File: src/rtl/hack_decoder_seq_pkg.sv
// Shared encodings for the Hack sequenced decoder: mode input values and FSM states.
package hack_decoder_seq_pkg;

    typedef enum logic [1:0] {
        MODE_OFF    = 2'b00,
        MODE_DIRECT = 2'b01,
        MODE_SCAN   = 2'b10,
        MODE_ONCE   = 2'b11
    } mode_e;

    typedef enum logic [1:0] {
        ST_IDLE   = 2'b00,
        ST_DIRECT = 2'b01,
        ST_SCAN   = 2'b10,
        ST_DONE   = 2'b11
    } state_e;

endpackage

File: src/rtl/hack_onehot.sv
// Combinational MSB-first one-hot: index v lights onehot_o[2**SEL_W-1-v].
module hack_onehot #(
    parameter int SEL_W = 2
) (
    input  logic [SEL_W-1:0]      idx_i,
    output logic [(2**SEL_W)-1:0] onehot_o
);

    localparam int OUT_W = 2 ** SEL_W;

    always_comb begin
        onehot_o = '0;
        for (int i = 0; i < OUT_W; i++) begin
            onehot_o[OUT_W-1-i] = (idx_i == SEL_W'(i));
        end
    end

endmodule

File: src/rtl/hack_decoder_seq.sv
// Registered one-hot decoder with direct, continuous-scan and one-shot scan modes.
// Every output is a flop; the next output value is derived from the next state/index.
module hack_decoder_seq
    import hack_decoder_seq_pkg::*;
#(
    parameter int SEL_W   = 2,
    parameter int DWELL_W = 8
) (
    input  logic                  clk,
    input  logic                  rst_n,
    input  logic                  en,
    input  logic [1:0]            mode,
    input  logic [SEL_W-1:0]      sel,
    input  logic                  load,
    input  logic [DWELL_W-1:0]    dwell,
    output logic [(2**SEL_W)-1:0] out,
    output logic [SEL_W-1:0]      idx,
    output logic                  wrap,
    output logic                  busy,
    output logic [1:0]            state_dbg
);

    localparam int OUT_W = 2 ** SEL_W;
    localparam logic [SEL_W-1:0] IDX_LAST = {SEL_W{1'b1}};

    state_e             state_q, state_d;
    logic [SEL_W-1:0]   idx_q, idx_d;
    logic [DWELL_W-1:0] cnt_q, cnt_d;
    logic [OUT_W-1:0]   out_q, out_d;
    logic               wrap_q, wrap_d;
    logic               busy_q, busy_d;
    logic [OUT_W-1:0]   onehot_next;
    mode_e              mode_s;

    assign mode_s = mode_e'(mode);

    hack_onehot #(.SEL_W(SEL_W)) u_onehot (
        .idx_i    (idx_d),
        .onehot_o (onehot_next)
    );

    always_ff @(posedge clk or negedge rst_n) begin
        if (!rst_n) begin
            state_q <= ST_IDLE;
            idx_q   <= '0;
            cnt_q   <= '0;
            out_q   <= '0;
            wrap_q  <= 1'b0;
            busy_q  <= 1'b0;
        end else begin
            state_q <= state_d;
            idx_q   <= idx_d;
            cnt_q   <= cnt_d;
            out_q   <= out_d;
            wrap_q  <= wrap_d;
            busy_q  <= busy_d;
        end
    end

    // With en low everything holds and wrap_d stays 0.
    always_comb begin
        state_d = state_q;
        idx_d   = idx_q;
        cnt_d   = cnt_q;
        wrap_d  = 1'b0;
        if (en) begin
            case (state_q)
                ST_IDLE: begin
                    case (mode_s)
                        MODE_DIRECT: begin
                            state_d = ST_DIRECT;
                            idx_d   = sel;
                        end
                        MODE_SCAN, MODE_ONCE: begin
                            state_d = ST_SCAN;
                            idx_d   = sel;
                            cnt_d   = dwell;
                        end
                        default: ;
                    endcase
                end
                ST_DIRECT: begin
                    if (mode_s == MODE_OFF) begin
                        state_d = ST_IDLE;
                    end else begin
                        if (load) idx_d = sel;
                        if (mode_s == MODE_SCAN || mode_s == MODE_ONCE) begin
                            state_d = ST_SCAN;
                            cnt_d   = dwell;
                        end
                    end
                end
                ST_SCAN: begin
                    if (mode_s == MODE_OFF) begin
                        state_d = ST_IDLE;
                    end else if (mode_s == MODE_DIRECT) begin
                        state_d = ST_DIRECT;
                    end else if (load) begin
                        idx_d = sel;
                        cnt_d = dwell;
                    end else if (cnt_q != '0) begin
                        cnt_d = cnt_q - DWELL_W'(1);
                    end else begin
                        // Step: dwell is sampled here, so mid-step dwell changes wait for the next position.
                        cnt_d = dwell;
                        if (idx_q == IDX_LAST) begin
                            wrap_d = 1'b1;
                            idx_d  = '0;
                            if (mode_s == MODE_ONCE) state_d = ST_DONE;
                        end else begin
                            idx_d = idx_q + SEL_W'(1);
                        end
                    end
                end
                ST_DONE: begin
                    case (mode_s)
                        MODE_OFF: state_d = ST_IDLE;
                        MODE_DIRECT: begin
                            state_d = ST_DIRECT;
                            idx_d   = sel;
                        end
                        default: ;
                    endcase
                end
                default: state_d = ST_IDLE;
            endcase
        end
    end

    always_comb begin
        out_d  = '0;
        busy_d = (state_d == ST_SCAN);
        if (state_d == ST_DIRECT || state_d == ST_SCAN) out_d = onehot_next;
    end

    assign out       = out_q;
    assign idx       = idx_q;
    assign wrap      = wrap_q;
    assign busy      = busy_q;
    assign state_dbg = state_q;

endmodule

File: config.mk
export PLATFORM = asap7
export DESIGN_NAME = hack_decoder_seq
export DESIGN_NICKNAME = d
export VERILOG_FILES = /design/src/rtl/hack_decoder_seq_pkg.sv /design/src/rtl/hack_onehot.sv /design/src/rtl/hack_decoder_seq.sv
export SDC_FILE = /design/constraint.sdc
export NUM_CORES = 1
export LEC_CHECK = 0
export BUFFER_PORTS_ARGS = -buffer_cell BUFx2_ASAP7_75t_R
export CAP_MARGIN = 15
export CORE_AREA = 1.2 1.2 7.4 7.6
export CORNER = WC
export CTS_CLUSTER_DIAMETER = 40
export DETAILED_ROUTE_END_ITERATION = 16
export DIE_AREA = 0 0 8.6 8.8
export GPL_TIMING_DRIVEN = 0
export PLACE_DENSITY_LB_ADDON = 0.12
export RECOVER_POWER = 100
export SETUP_SLACK_MARGIN = 2.0
export SLEW_MARGIN = 20
export SYNTH_ARGS = -nofsm -noshare
export SYNTH_HDL_FRONTEND = slang
export SYNTH_SLANG_ARGS = --single-unit
export TNS_END_PERCENT = 30
File: constraint.sdc
# times in ps, capacitances in fF
create_clock -name clk -period 1148 [get_ports clk]
set_input_delay 114.8 -clock clk [delete_from_list [all_inputs] [get_ports clk]]
set_output_delay 114.8 -clock clk [all_outputs]
set_load 3 [all_outputs]
Word level (Yosys, flattened, before mapping)
Cells that the tools add are included.
Word-level totals
  register bits: 18
  latch bits: 0
  RAM bits: 0
  ROM bits: 0
  input bits: 16
  output and inout bits: 10
  logic and storage cells: 74
  memories kept: 0
Cells by class
  add/subtract/negate cells: 2
  $mul: 0
  div/mod/pow operators: 0
  $lt $le $gt $ge: 0
  eq/ne operators: 17
  shift-type cells: 0
  muxes and demuxes: 39
  bitwise logic cells: 0
  reductions and logical operators: 10
Operator list (count)
  $mux W8: 7
  $mux W2: 19
  $pmux W8 S3: 1
  $eq A2 B2 Y1 const B: 8
  $pmux W2 S4: 2
  $eq A2 B1 Y1 const B: 4
  $ne A2 B2 Y1 const B: 4
  $pmux W2 S2: 2
  $reduce_bool A8 Y1: 1
  $sub A8 B1 Y8 const B: 1
  $mux W1: 7
  $reduce_and A7 Y1: 1
  $logic_not A2 Y1: 3
  $mux W4: 1
  $reduce_bool A3 Y1: 1
  $reduce_or A3 Y1: 1
  $add A2 B1 Y2 const B: 1
  $logic_or A1 B1 Y1: 2
  $ne A2 B1 Y1 const B: 1
  $reduce_or A2 Y1: 1

Longest topological paths before layout
Gate-level depths: netlist (run 1).
  depth after elaboration: 12
  gate-level depth with buffers: 8
  gate-level depth less buffers: 7

Cells and area by module
A second synthesis (run 1) with hierarchy kept.
Unflattened totals
  cell total of the unflattened synthesis: 161
  area total of the unflattened synthesis: 20.529 µm²
By module, submodules not included
  hack_decoder_seq: times used 1, cells each 156, area each 20.062 µm², sequential area each 6.823 µm²
  hack_onehot: times used 1, cells each 5, area each 0.467 µm², sequential area each 0.000 µm²

Least setup slack after synthesis (run 1)
OpenSTA, ideal clock, no wires.
  path kind: input to register
  from: in mode[1]
  to: reg out_q[1], in the netlist out[1]
  library setup time: 35.0 ps
  arrival: 387.1 ps
  data required time: 1113.0 ps
  slack: 725.9 ps
  cell stages on the path: 7
  path buffers: 1
  cells stage by stage: BUFx3 OA22x2 OR2x2 AO21x1 OA211x2 NOR3x2 AND3x2
Between the ends
  longest elaborated chain between the ends: 12
  elaborated cells on any way between the ends: 31
  those cells by class: eq/ne (6); mux (20); reduce/logical (5)
Ends and longest elaborated chain
  start, declared: RTL line hack_decoder_seq.sv:12  | input logic [1:0] mode,
  $eq A2 B2 Y1: RTL line hack_decoder_seq.sv:69, hack_decoder_seq.sv:87, hack_decoder_seq.sv:109
  $mux W2: RTL line hack_decoder_seq.sv:109  | if (mode_s == MODE_ONCE) state_d = ST_DONE;
  $mux W2: RTL line hack_decoder_seq.sv:106  | if (idx_q == IDX_LAST) begin
  $mux W2: RTL line hack_decoder_seq.sv:101  | end else if (cnt_q != '0) begin
  $mux W2: RTL line hack_decoder_seq.sv:98  | end else if (load) begin
  $mux W2: RTL line hack_decoder_seq.sv:96  | end else if (mode_s == MODE_DIRECT) begin
  $mux W2: RTL line hack_decoder_seq.sv:94  | if (mode_s == MODE_OFF) begin
  $pmux W2 S4: RTL line hack_decoder_seq.sv:67  | case (state_q)
  $mux W2: RTL line hack_decoder_seq.sv:66  | if (en) begin
  $eq A2 B1 Y1 or $eq A2 B2 Y1 (tied branches): RTL line hack_decoder_seq.sv:133  | if (state_d == ST_DIRECT || state_d == ST_SCAN) out_d = onehot_next;
  $logic_or A1 B1 Y1: RTL line hack_decoder_seq.sv:133
  $mux W4 *: RTL line hack_decoder_seq.sv:133
  via out_d[1]: RTL line hack_decoder_seq.sv:29  | logic [OUT_W-1:0] out_q, out_d;
  end signal, assigned: RTL line hack_decoder_seq.sv:54  | out_q <= out_d;
  end, declared: RTL line hack_decoder_seq.sv:29
The timed path passes the listed nets; every way through them passes the cells marked *.
A chain may end at the register's enable or synchronous reset.

Worst setup path after layout (run 1)
  from: reg state_q[1], in the netlist state_dbg[1]
  to: reg cnt_q[5]
Between the ends
  longest elaborated chain between the ends: 3
  elaborated cells on any way between the ends: 11
  those cells by class: eq/ne (7); mux (1); reduce/logical (3)
Ends and longest elaborated chain
  start, declared: RTL line hack_decoder_seq.sv:26  | state_e state_q, state_d;
  start signal, assigned: RTL line hack_decoder_seq.sv:51  | state_q <= state_d;
  $eq A2 B2 Y1 (tied with other cells): RTL line hack_decoder_seq.sv:67
  $ne A2 B2 Y1 (no source line) (tied with other cells)
  $reduce_and A7 Y1 (no source line)
  end signal, assigned: RTL line hack_decoder_seq.sv:53  | cnt_q <= cnt_d;
  end, declared: RTL line hack_decoder_seq.sv:28  | logic [DWELL_W-1:0] cnt_q, cnt_d;
Several ways; a longest one is shown, not always the timed one.

==> results of run 1 <==
state kept, by name, summed over array words and instances, names as in the netlist:
register	count
busy	1
cnt_q	8
state_dbg	2
wrap	1
idx	2
out	4
power by group:
part | internal [mW] | total [mW] | switching (mW)
registers | 0.0155 | 0.0181 | 0.00258
logic | 0.00890 | 0.0187 | 0.00963
clock network | 0.00439 | 0.00898 | 0.00459
total | 0.0288 | 0.0458 | 0.0168
worst min-delay path by stage:
stage | startpoint | end | slack [ps] | cells past startpoint
after global placement | cnt_q[5] | cnt_q[5] | 112 | 2
after global routing | rst_n | cnt_q[3] | 50 | 1
final | rst_n | cnt_q[3] | 53 | 1
after CTS | rst_n | cnt_q[3] | 52 | 1
after floorplan | rst_n | busy | 87 | 0
after detailed placement | cnt_q[2] | cnt_q[2] | 115 | 2
cells in the final DEF, fill, tap and decap left out, types with 2 or more instances in the layout:
master	count
AND2x2	7
DFFASRHQNx1	18
BUFx2	33
AO21x1	19
BUFx3	2
AND5x1	2
AND3x1	8
OR3x1	5
AO22x1	2
NAND2x1	5
OAI21x1	5
OA21x2	8
AOI21x1	3
TIEHIx1	18
INVx1	15
AND3x2	4
OA211x2	7
AND4x1	2
NOR2x1	4
INVx2	2
OR2x2	2
kinds of logic after synthesis:
| group | after synthesis | share of synthesized area, % |
|---|---|---|
| AOI/OAI and AO/OA | 48 | 27.8 |
| and+or+nand+nor | 44 | 24.2 |
| buffers and inverters | 29 | 10.2 |
| DFF | 18 | 37.5 |
| other | 1 | 0.241 |
area by class of cell:
class | instances | area, sq um
multi-input cells | 92 | 9.30
plain buffers | 10 | 0.831
fillers | 238 | 16.1
repair buffers | 23 | 1.68
well taps | 46 | 1.34
inverters | 19 | 0.933
flip-flops and latches | 18 | 6.82
clock buffers | 4 | 0.394
tie cells | 18 | 0.787
worst max-delay path, cell delays in order, from the launching register on:
cell and delay (ps):
DFFASRHQNx1 124, INVx1 69, AND2x2 59, AND3x1 68
AND3x1 52, AO22x1 34, AO21x1 28
metal layers:
metal,wire [microns],up-vias
M7,0,-
M6,0,0
M5,8,0
M4,36,11
M3,164,74
M2,135,748
M1,-,554
==> results.txt, run 1 <==
----------------------------------------------------
[Status]
  Status ... complete, no violations

[Placement]
  # placed instances ... 226
  Worst setup slack after placement ... 716 ps
  HPWL reported at the end of detailed placement ... 276 microns
  Count of input and output buffers ... 23
  Standard cell area after detailed placement ... 21.9 sq um
  Routability Congestion ... 0.487

[Synthesis]
  Total of warnings raised by yosys ... 1
  FFs w/ async S/R, synth ... 100%
  Top-area cell type share of the netlist area ... 37.5%
  Leading post-synthesis cells by instance count ... AO21x1 (19), DFFASRHQNx1 (18), INVx1 (14)
  Cell type contributing the most total cell area after synthesis ... DFFASRHQNx1
  Syn avg cell area ... 0.130 sq um
  Area of the mapped netlist ... 18.2 sq um
  Number of synthesized register bits ... 18
  Synthesized instance count ... 140
  Top flip-flop cell by instance count after synthesis ... DFFASRHQNx1
  Largest cells by area after synthesis ... DFFASRHQNx1 (38%), AO21x1 (9.1%), OA211x2 (4.5%), OA21x2 (4.5%), AND2x2 (3.4%)
  Count of distinct cell types in the synthesized netlist ... 34
  Cell with the most instances after synthesis ... AO21x1
  Sequential-to-total area share from yosys stat ... 37.5%

[GRT]
  Pin count of the biggest net entering global routing ... 19
  Wire length of the first global-routing pass ... 608 microns
  M3 track utilization from global routing ... 12.0%
  GRT overflow ... 0
  Number of global-route vias before repair ... 1,393
  M2 track demand over resource ... 12.9%
  Tot GR Track Use ... 6.03%
  Layer with the highest usage ... M2
  GR M4 Demand/Resource ... 2.72%

[Floorplanning]
  Starting Density ... 47.6%
  Total Die Area ... 75.7 sq um
  Vertical die dimension ... 8.80 microns
  Placement row count ... 23
  Core Region ... 38.2 sq um
  Num ports ... 26
  Die Span X ... 8.60 microns

[Clocking]
  Count of cells resized by post-cts repair ... 0
  Insertion delay to the later sink of the worst-skew pair ... 67 ps
  Clock root buffer ... BUFx2
  Quantity of hold-fixing buffers added after cts ... 0
  Clock sinks ... 18
  Clock-pin slew on the worst setup and hold paths ... 50 ps
  Buffers inserted during post-CTS setup optimization ... 0
  H-tree Lvls ... 1
  CTS tree ... done
  TritonCTS Buffers ... 3
  Clk buf depth ... 2

[STA]
  Fraction of the cycle the final worst path needs ... 40.0%
  Post-route setup TNS ... 0 ps
  Post-route clock skew ... 6.19 ps
  Worst slew slack as a fraction of its limit ... 61.5%
  Max-slew violations ... 0
  Worst-Margin Slew ... 123 ps
  Final hold slack ... 53.3 ps
  Min cycle time layout ... 459 ps
  Setup repair after global routing missed its margin ... false
  Number of setup violations in the final report ... 0
  Worst setup margin ... 689 ps
  Final Hold Violating Endpoints ... 0
  Achievable Freq ... 2.18 GHz

[Power]
  Maximum vdd drop ... 0.619 mV
  Static leakage power ... 205 nW
  Power density over the cells ... 2070 nW/um^2
  Overall power of the completed layout ... 0.0458 mW

[Worst setup path]
  Worst Reg-to-Reg Cells ... 6
  CP endpoint ... cnt_q[5]
  Biggest fanout along the worst timing path ... 9
  Setup crit end kind ... flop
  Arrival time of data at the critical path endpoint ... 502 ps
  Type of the worst setup path ... flop to flop
  Worst setup path startpoint ... state_dbg[1]
  R2R setup slack ... 689 ps
  Data required time of the critical path ... 1191 ps
  R2R Path Start ... state_dbg[1]
  Reg-to-reg endpoint ... cnt_q[5]
  Startpoint types ... flop

[Layout]
  Fraction of final layout cells sized beyond drive strength 1 ... 39.7%
  Growth of design area from synthesis to finish ... 21.5%
  Number of nets in the layout ... 201
  Diodes inserted ... 0
  Final cell area excluding filler cells ... 22.1 sq um
  Final design utilization ... 57.8%
  Post-route insts no fill ... 230

[Detailed routing]
  Total vias in the final route ... 1,387
  Number of nets with antenna violations after detailed routing ... 0
  Avg Vias per Cell ... 6.03
  Post-detailed-route DRC marker count ... 0
  Drt first-iter violations ... 42
  Routed length per placed instance ... 1.50 microns
  DR pass1 iterations ... 2
  Wire length reported by the detailed router ... 344 microns

[Min path]
  Class of the tightest hold or removal check ... input pin to asynchronous set/reset pin

[Flow run]
  Maxcap violations ... 0

----------------------------------------------------
Note: power is estimated with default switching activity, not from simulation.
==> run 2: changes to the inputs <==
==> constraint.sdc (replaced) <==
# times in ps, capacitances in fF
create_clock -name clk -period 390 [get_ports clk]
set_input_delay 39 -clock clk [delete_from_list [all_inputs] [get_ports clk]]
set_output_delay 39 -clock clk [all_outputs]
set_load 3 [all_outputs]
==> run 2 against run 1 <==
Net effect:
- the flow now finishes with violations (setup timing)
- global-route usage increased by 0.094 points
- clock power grew to 3.0 times the previous value
- routed wire length increased by 3.8%
- core utilization is 3.5 points higher
- critical path type unchanged
- highest routed layer unchanged
==> results.txt, run 2 (synthesis results as in run 1) <==
----------------------------------------------------
[Detailed routing]
  Routed length per placed instance ... 1.49 microns
  WL M4 ... 33 microns
  Post-detailed-route DRC marker count ... 0
  Avg Vias per Cell ... 5.99
  Number of nets with antenna violations after detailed routing ... 0
  Total vias in the final route ... 1,438
  Wire length on M3 ... 167 microns
  WL M2 ... 149 microns
  Drt first-iter violations ... 18
  DR pass1 iterations ... 2
  Wire length reported by the detailed router ... 357 microns

[STA]
  Final Hold Violating Endpoints ... 0
  Max-slew violations ... 0
  Setup repair after global routing missed its margin ... true
  Min cycle time layout ... 409 ps
  Fraction of the cycle the final worst path needs ... 105%
  Worst slew slack as a fraction of its limit ... 62.6%
  Achievable Freq ... 2.44 GHz
  Post-route setup TNS ... -73.1 ps
  Post-route clock skew ... 5.94 ps
  Worst setup margin ... -19.5 ps
  Worst-Margin Slew ... 120 ps
  Final hold slack ... 17.2 ps
  Number of setup violations in the final report ... 8

[Min path]
  Class of the tightest hold or removal check ... input pin to flop
  Number of instances on the worst hold path ... 3

[Power]
  Power density over the cells ... 6080 nW/um^2
  Static leakage power ... 225 nW
  Maximum vdd drop ... 1.90 mV

[Status]
  Status ... complete, but fails checks
  Violated checks ... setup timing

[Floorplanning]
  Die Span X ... 8.60 microns
  Placement row count ... 23
  Num ports ... 26
  Total Die Area ... 75.7 sq um
  Vertical die dimension ... 8.80 microns
  Core Region ... 38.2 sq um
  Starting Density ... 47.6%

[Worst setup path]
  Chain of cells forming the critical path ... AND4x2 -> AND3x1 -> OAI21x1 -> OA211x2 -> NOR3x2 -> AND3x2
  Startpoint types ... flop
  Family with the most delay on the worst path ... simple AND/OR/NAND/NOR gates
  Worst path max stage delay ... 103 ps
  Type of the worst setup path ... flop to flop
  Arrival time of data at the critical path endpoint ... 451 ps
  Crit path max-delay cell type ... DFFASRHQNx1
  Setup crit end kind ... flop
  Worst Reg-to-Reg Cells ... 6
  Data required time of the critical path ... 432 ps
  Biggest fanout along the worst timing path ... 5
  Number of cells on the critical path ... 6
  Number of buffer and inverter instances along the worst setup path ... 0

[Clocking]
  Clock root buffer ... BUFx2
  Clock-pin slew on the worst setup and hold paths ... 51 ps
  CTS tree ... done
  Clock sinks ... 18
  H-tree Lvls ... 1
  TritonCTS Buffers ... 3
  Clk buf depth ... 2
  Insertion delay to the later sink of the worst-skew pair ... 67 ps

[Layout]
  Commonest cells after routing, fill and taps aside ... BUFx2 (39), AO21x1 (19), DFFASRHQNx1 (18), TIEHIx1 (18), INVx1 (14)
  Number of flip-flops in the largest register ... 8
  Most common cell after layout, fill and taps aside ... BUFx2
  Largest register by flop count ... cnt_q
  Number of nets in the layout ... 211
  Count of fill cells added during filler insertion ... 219
  Diodes inserted ... 0
  Fraction of final layout cells sized beyond drive strength 1 ... 45.4%
  Post-route insts no fill ... 240
  Growth of design area from synthesis to finish ... 29.0%

[GRT]
  GRT overflow ... 0
  Wire length of the first global-routing pass ... 614 microns
  Number of global-route vias before repair ... 1,372
  Pin count of the biggest net entering global routing ... 19
  Tot GR Track Use ... 6.12%

[Placement]
  Count of input and output buffers ... 23
  Routability Congestion ... 0.487
  HPWL reported at the end of detailed placement ... 272 microns
  # placed instances ... 226

[Flow run]
  Maxcap violations ... 0

----------------------------------------------------
[run 2: cell types whose count changed in the layout (fill, tap and decap cells not counted), sizes merged]
| cell | before | now |
|---|---|---|
| BUF | 37 | 47 |
[run 2: per-layer routing]
layer  global-route usage, %  vias to the layer above  share of wire, %
M1                         -                      572                 -
M6                         0                        0                 0
M4                      2.45                       11               9.2
M3                      12.1                       71                47
M7                         0                        -                 0
M5                      1.71                        0               1.7
M2                      13.6                      784                42
[run 2: power by group]
part	switching, mW	internal, mW
Clock	0.0136	0.0129
Sequential	0.00506	0.0457
Combinational	0.0333	0.0318
Total	0.0519	0.0904
[run 2: cell type report]
class / count / area [sq um] / share of cell area [%]
inverters: 19 / 0.962 / 4.10
plain buffers: 10 / 0.977 / 4.17
well taps: 46 / 1.34 / 5.72
multi-input cells: 92 / 9.75 / 41.6
flip-flops and latches: 18 / 6.82 / 29.1
tie cells: 18 / 0.787 / 3.36
repair buffers: 33 / 2.41 / 10.3
clock buffers: 4 / 0.394 / 1.68
[run 2: final timing paths]
path,start,slack (ps),end
setup / recovery,cnt_q[5],-19,out[1]
hold / removal,mode[1],17,state_dbg[0]
setup reg to reg,cnt_q[5],-19,out[1]
hold reg to reg,idx[1],120,wrap
max in group asynchronous,rst_n,281,cnt_q[3]
min in group asynchronous,rst_n,23,cnt_q[2]
[run 2: what timing repair did]
action	4_1_cts	5_1_grt
gates resized for setup	3	0
setup buffers	4	3
setup endpoints to repair	13	11
pin swaps	10	2
hold buffers	3	0
hold endpoints to repair	18	0
[run 2: tightest hold or removal path: stages]
cell and delay, ps:
BUFx3 29, OA21x2 33, OAI21x1 13
[run 2: per-stage QoR]
| stage | power, mW | setup slack [ps] | instance area (sq um) | util, % |
|---|---|---|---|---|
| floorplan | 0.0995 | -16.9 | 19.1 | - |
| global placement | 0.110 | -32.7 | 22.1 | 57.9 |
| detailed placement | 0.111 | -34.9 | 22.1 | 57.9 |
| CTS | 0.141 | -26.4 | 23.2 | 60.8 |
| global route | 0.149 | -29.9 | 23.4 | 61.3 |
| finish | 0.143 | -19.5 | 23.4 | 61.3 |
==> run 3: changes to the inputs <==
--- a/config.mk
+++ b/config.mk
@@ -7,11 +7,11 @@
 export LEC_CHECK = 0
 export BUFFER_PORTS_ARGS = -buffer_cell BUFx2_ASAP7_75t_R
 export CAP_MARGIN = 15
-export CORE_AREA = 1.2 1.2 7.4 7.6
+export CORE_AREA = 1.2 1.2 8.1 8.3
 export CORNER = WC
 export CTS_CLUSTER_DIAMETER = 40
 export DETAILED_ROUTE_END_ITERATION = 16
-export DIE_AREA = 0 0 8.6 8.8
+export DIE_AREA = 0 0 9.3 9.5
 export GPL_TIMING_DRIVEN = 0
 export PLACE_DENSITY_LB_ADDON = 0.12
 export RECOVER_POWER = 100
==> run 3 against run 2 <==
Net effect:
- first-iteration DRC count grew to 3.1 times the previous value
- power shrank 3.3%
- the run still ends with setup timing unresolved
- cell area grew 1.9%
- largest cell class unchanged
==> results.txt, run 3 (synthesis results as in run 1) <==
----------------------------------------------------
[Status]
  Status ... complete, but fails checks
  Violated checks ... setup timing

[Clocking]
  TritonCTS Buffers ... 3
  Insertion delay to the later sink of the worst-skew pair ... 65 ps
  CTS tree ... done
  Clock-pin slew on the worst setup and hold paths ... 46 ps
  Clock root buffer ... BUFx2
  Clock sinks ... 18
  H-tree Lvls ... 1
  Clk buf depth ... 2

[Layout]
  Multi-input gate area ... 9.75 sq um
  Largest register by flop count ... cnt_q
  Diodes inserted ... 0
  Number of nets in the layout ... 217
  Count of fill cells added during filler insertion ... 271
  Fraction of final layout cells sized beyond drive strength 1 ... 47.2%
  Growth of design area from synthesis to finish ... 31.4%
  Area taken by flip-flops and latches ... 6.82 sq um
  Final cell area excluding filler cells ... 23.9 sq um
  Commonest cells after routing, fill and taps aside ... BUFx2 (41), AO21x1 (19), DFFASRHQNx1 (18), TIEHIx1 (18), INVx1 (13)
  Most common cell after layout, fill and taps aside ... BUFx2
  Number of flip-flops in the largest register ... 8
  Post-route insts no fill ... 249

[Min path]
  Class of the tightest hold or removal check ... input pin to asynchronous set/reset pin

[Worst setup path]
  Crit path max-delay cell type ... DFFASRHQNx1
  Startpoint types ... flop
  Biggest fanout along the worst timing path ... 5
  Type of the worst setup path ... flop to flop
  Worst path max stage delay ... 99 ps
  Number of buffer and inverter instances along the worst setup path ... 0
  Family with the most delay on the worst path ... simple AND/OR/NAND/NOR gates
  Setup crit end kind ... flop
  Chain of cells forming the critical path ... AND4x2 -> AND3x1 -> OAI21x1 -> OA211x2 -> NOR3x2 -> AND3x2
  Arrival time of data at the critical path endpoint ... 443 ps
  Data required time of the critical path ... 430 ps

[Floorplanning]
  Num ports ... 26
  Core Region ... 46.3 sq um
  Vertical die dimension ... 9.50 microns
  Starting Density ... 39.3%
  Total Die Area ... 88.4 sq um
  Placement row count ... 25
  Die Span X ... 9.30 microns

[Detailed routing]
  DR pass1 iterations ... 3
  Post-detailed-route DRC marker count ... 0
  Total vias in the final route ... 1,473
  Number of nets with antenna violations after detailed routing ... 0
  Wire length reported by the detailed router ... 373 microns
  Drt first-iter violations ... 56
  Avg Vias per Cell ... 5.92
  Routed length per placed instance ... 1.50 microns

[GRT]
  GRT overflow ... 0
  Number of global-route vias before repair ... 1,429
  Wire length of the first global-routing pass ... 603 microns
  Pin count of the biggest net entering global routing ... 19
  Tot GR Track Use ... 5.22%

[Placement]
  HPWL reported at the end of detailed placement ... 282 microns
  Routability Congestion ... 0.486
  Count of input and output buffers ... 23
  # placed instances ... 230
  Worst setup slack after placement ... -34.7 ps
  Standard cell area after detailed placement ... 22.2 sq um

[STA]
  Min cycle time layout ... 403 ps
  Achievable Freq ... 2.48 GHz
  Worst slew slack as a fraction of its limit ... 62.0%
  Fraction of the cycle the final worst path needs ... 103%
  Number of setup violations in the final report ... 4
  Setup repair after global routing missed its margin ... true
  Max-slew violations ... 0
  Final hold slack ... 2.44 ps
  Final Hold Violating Endpoints ... 0
  Worst setup margin ... -13.0 ps
  Worst-Margin Slew ... 122 ps
  Post-route clock skew ... 5.16 ps

[Power]
  Static leakage power ... 231 nW
  Maximum vdd drop ... 1.37 mV
  Power density over the cells ... 5760 nW/um^2

[Flow run]
  Maxcap violations ... 0

----------------------------------------------------
==> run 3: changes by cell type in the layout (fill, tap and decap cells not counted) <==
cell,delta
BUFx3,+4
BUFx2,+2
BUFx8,-1
INVx1,-1
INVx2,+1
==> run 3: stage by stage <==
stage,power (mW),TNS [ps],utilization (%)
after CTS,0.137,-45.4,51.4
after global routing,0.144,-83.4,51.6
final,0.138,-37.7,51.6
after global placement,0.111,-240,48.0
after floorplan,0.0995,-50.7,-
after detailed placement,0.111,-256,48.0
==> run 3: worst register-to-register path, stage by stage (launching register included) <==
cell and delay, ps:
DFFASRHQNx1 99, AND4x2 73, AND3x1 50, OAI21x1 22, OA211x2 59, NOR3x2 29, AND3x2 45
==> run 3: final cells by class <==
class,instances,area share [%]
timing repair buffer,39,12.1
clock buffer,3,0.915
buffer,10,4.09
tap,50,6.10
tie,18,3.29
inverter,19,4.09
multi-input combinational,92,40.8
sequential,18,28.6
==> run 3: worst paths after layout <==
kind | slack [ps] | start | end | cells past startpoint
worst min-delay path | 2 | rst_n | cnt_q[3] | 2
min in group clk | 21 | mode[1] | state_dbg[0] | 3
max in group asynchronous | 352 | rst_n | state_dbg[1] | 2
worst max-delay path | -13 | cnt_q[5] | out[1] | 6
worst min register to register | 119 | idx[1] | wrap | 2
worst max register to register | -13 | cnt_q[5] | out[1] | 6
==> run 3: timing repair <==
| item | CTS | global route |
|---|---|---|
| setup endpoints to repair | 13 | 9 |
| cloned | 0 | 0 |
| setup buffers | 13 | 2 |
| pin swaps | 4 | 3 |
| hold buffers | 1 | 0 |
| gates resized for setup | 8 | 1 |
| hold endpoints to repair | 18 | 0 |
==> run 3: metal layers <==
metal | global-route usage [%] | wire length (microns)
M7 | 0 | 0
M6 | 0 | 0
M5 | 2.13 | 19
M4 | 1.55 | 31
M3 | 10.3 | 174
M2 | 11.3 | 147
==> run 3: report_power, final <==
group / internal, mW / switching [mW]
clock network: 0.00623 / 0.0125
registers: 0.0457 / 0.00476
logic: 0.0339 / 0.0344
total: 0.0859 / 0.0516
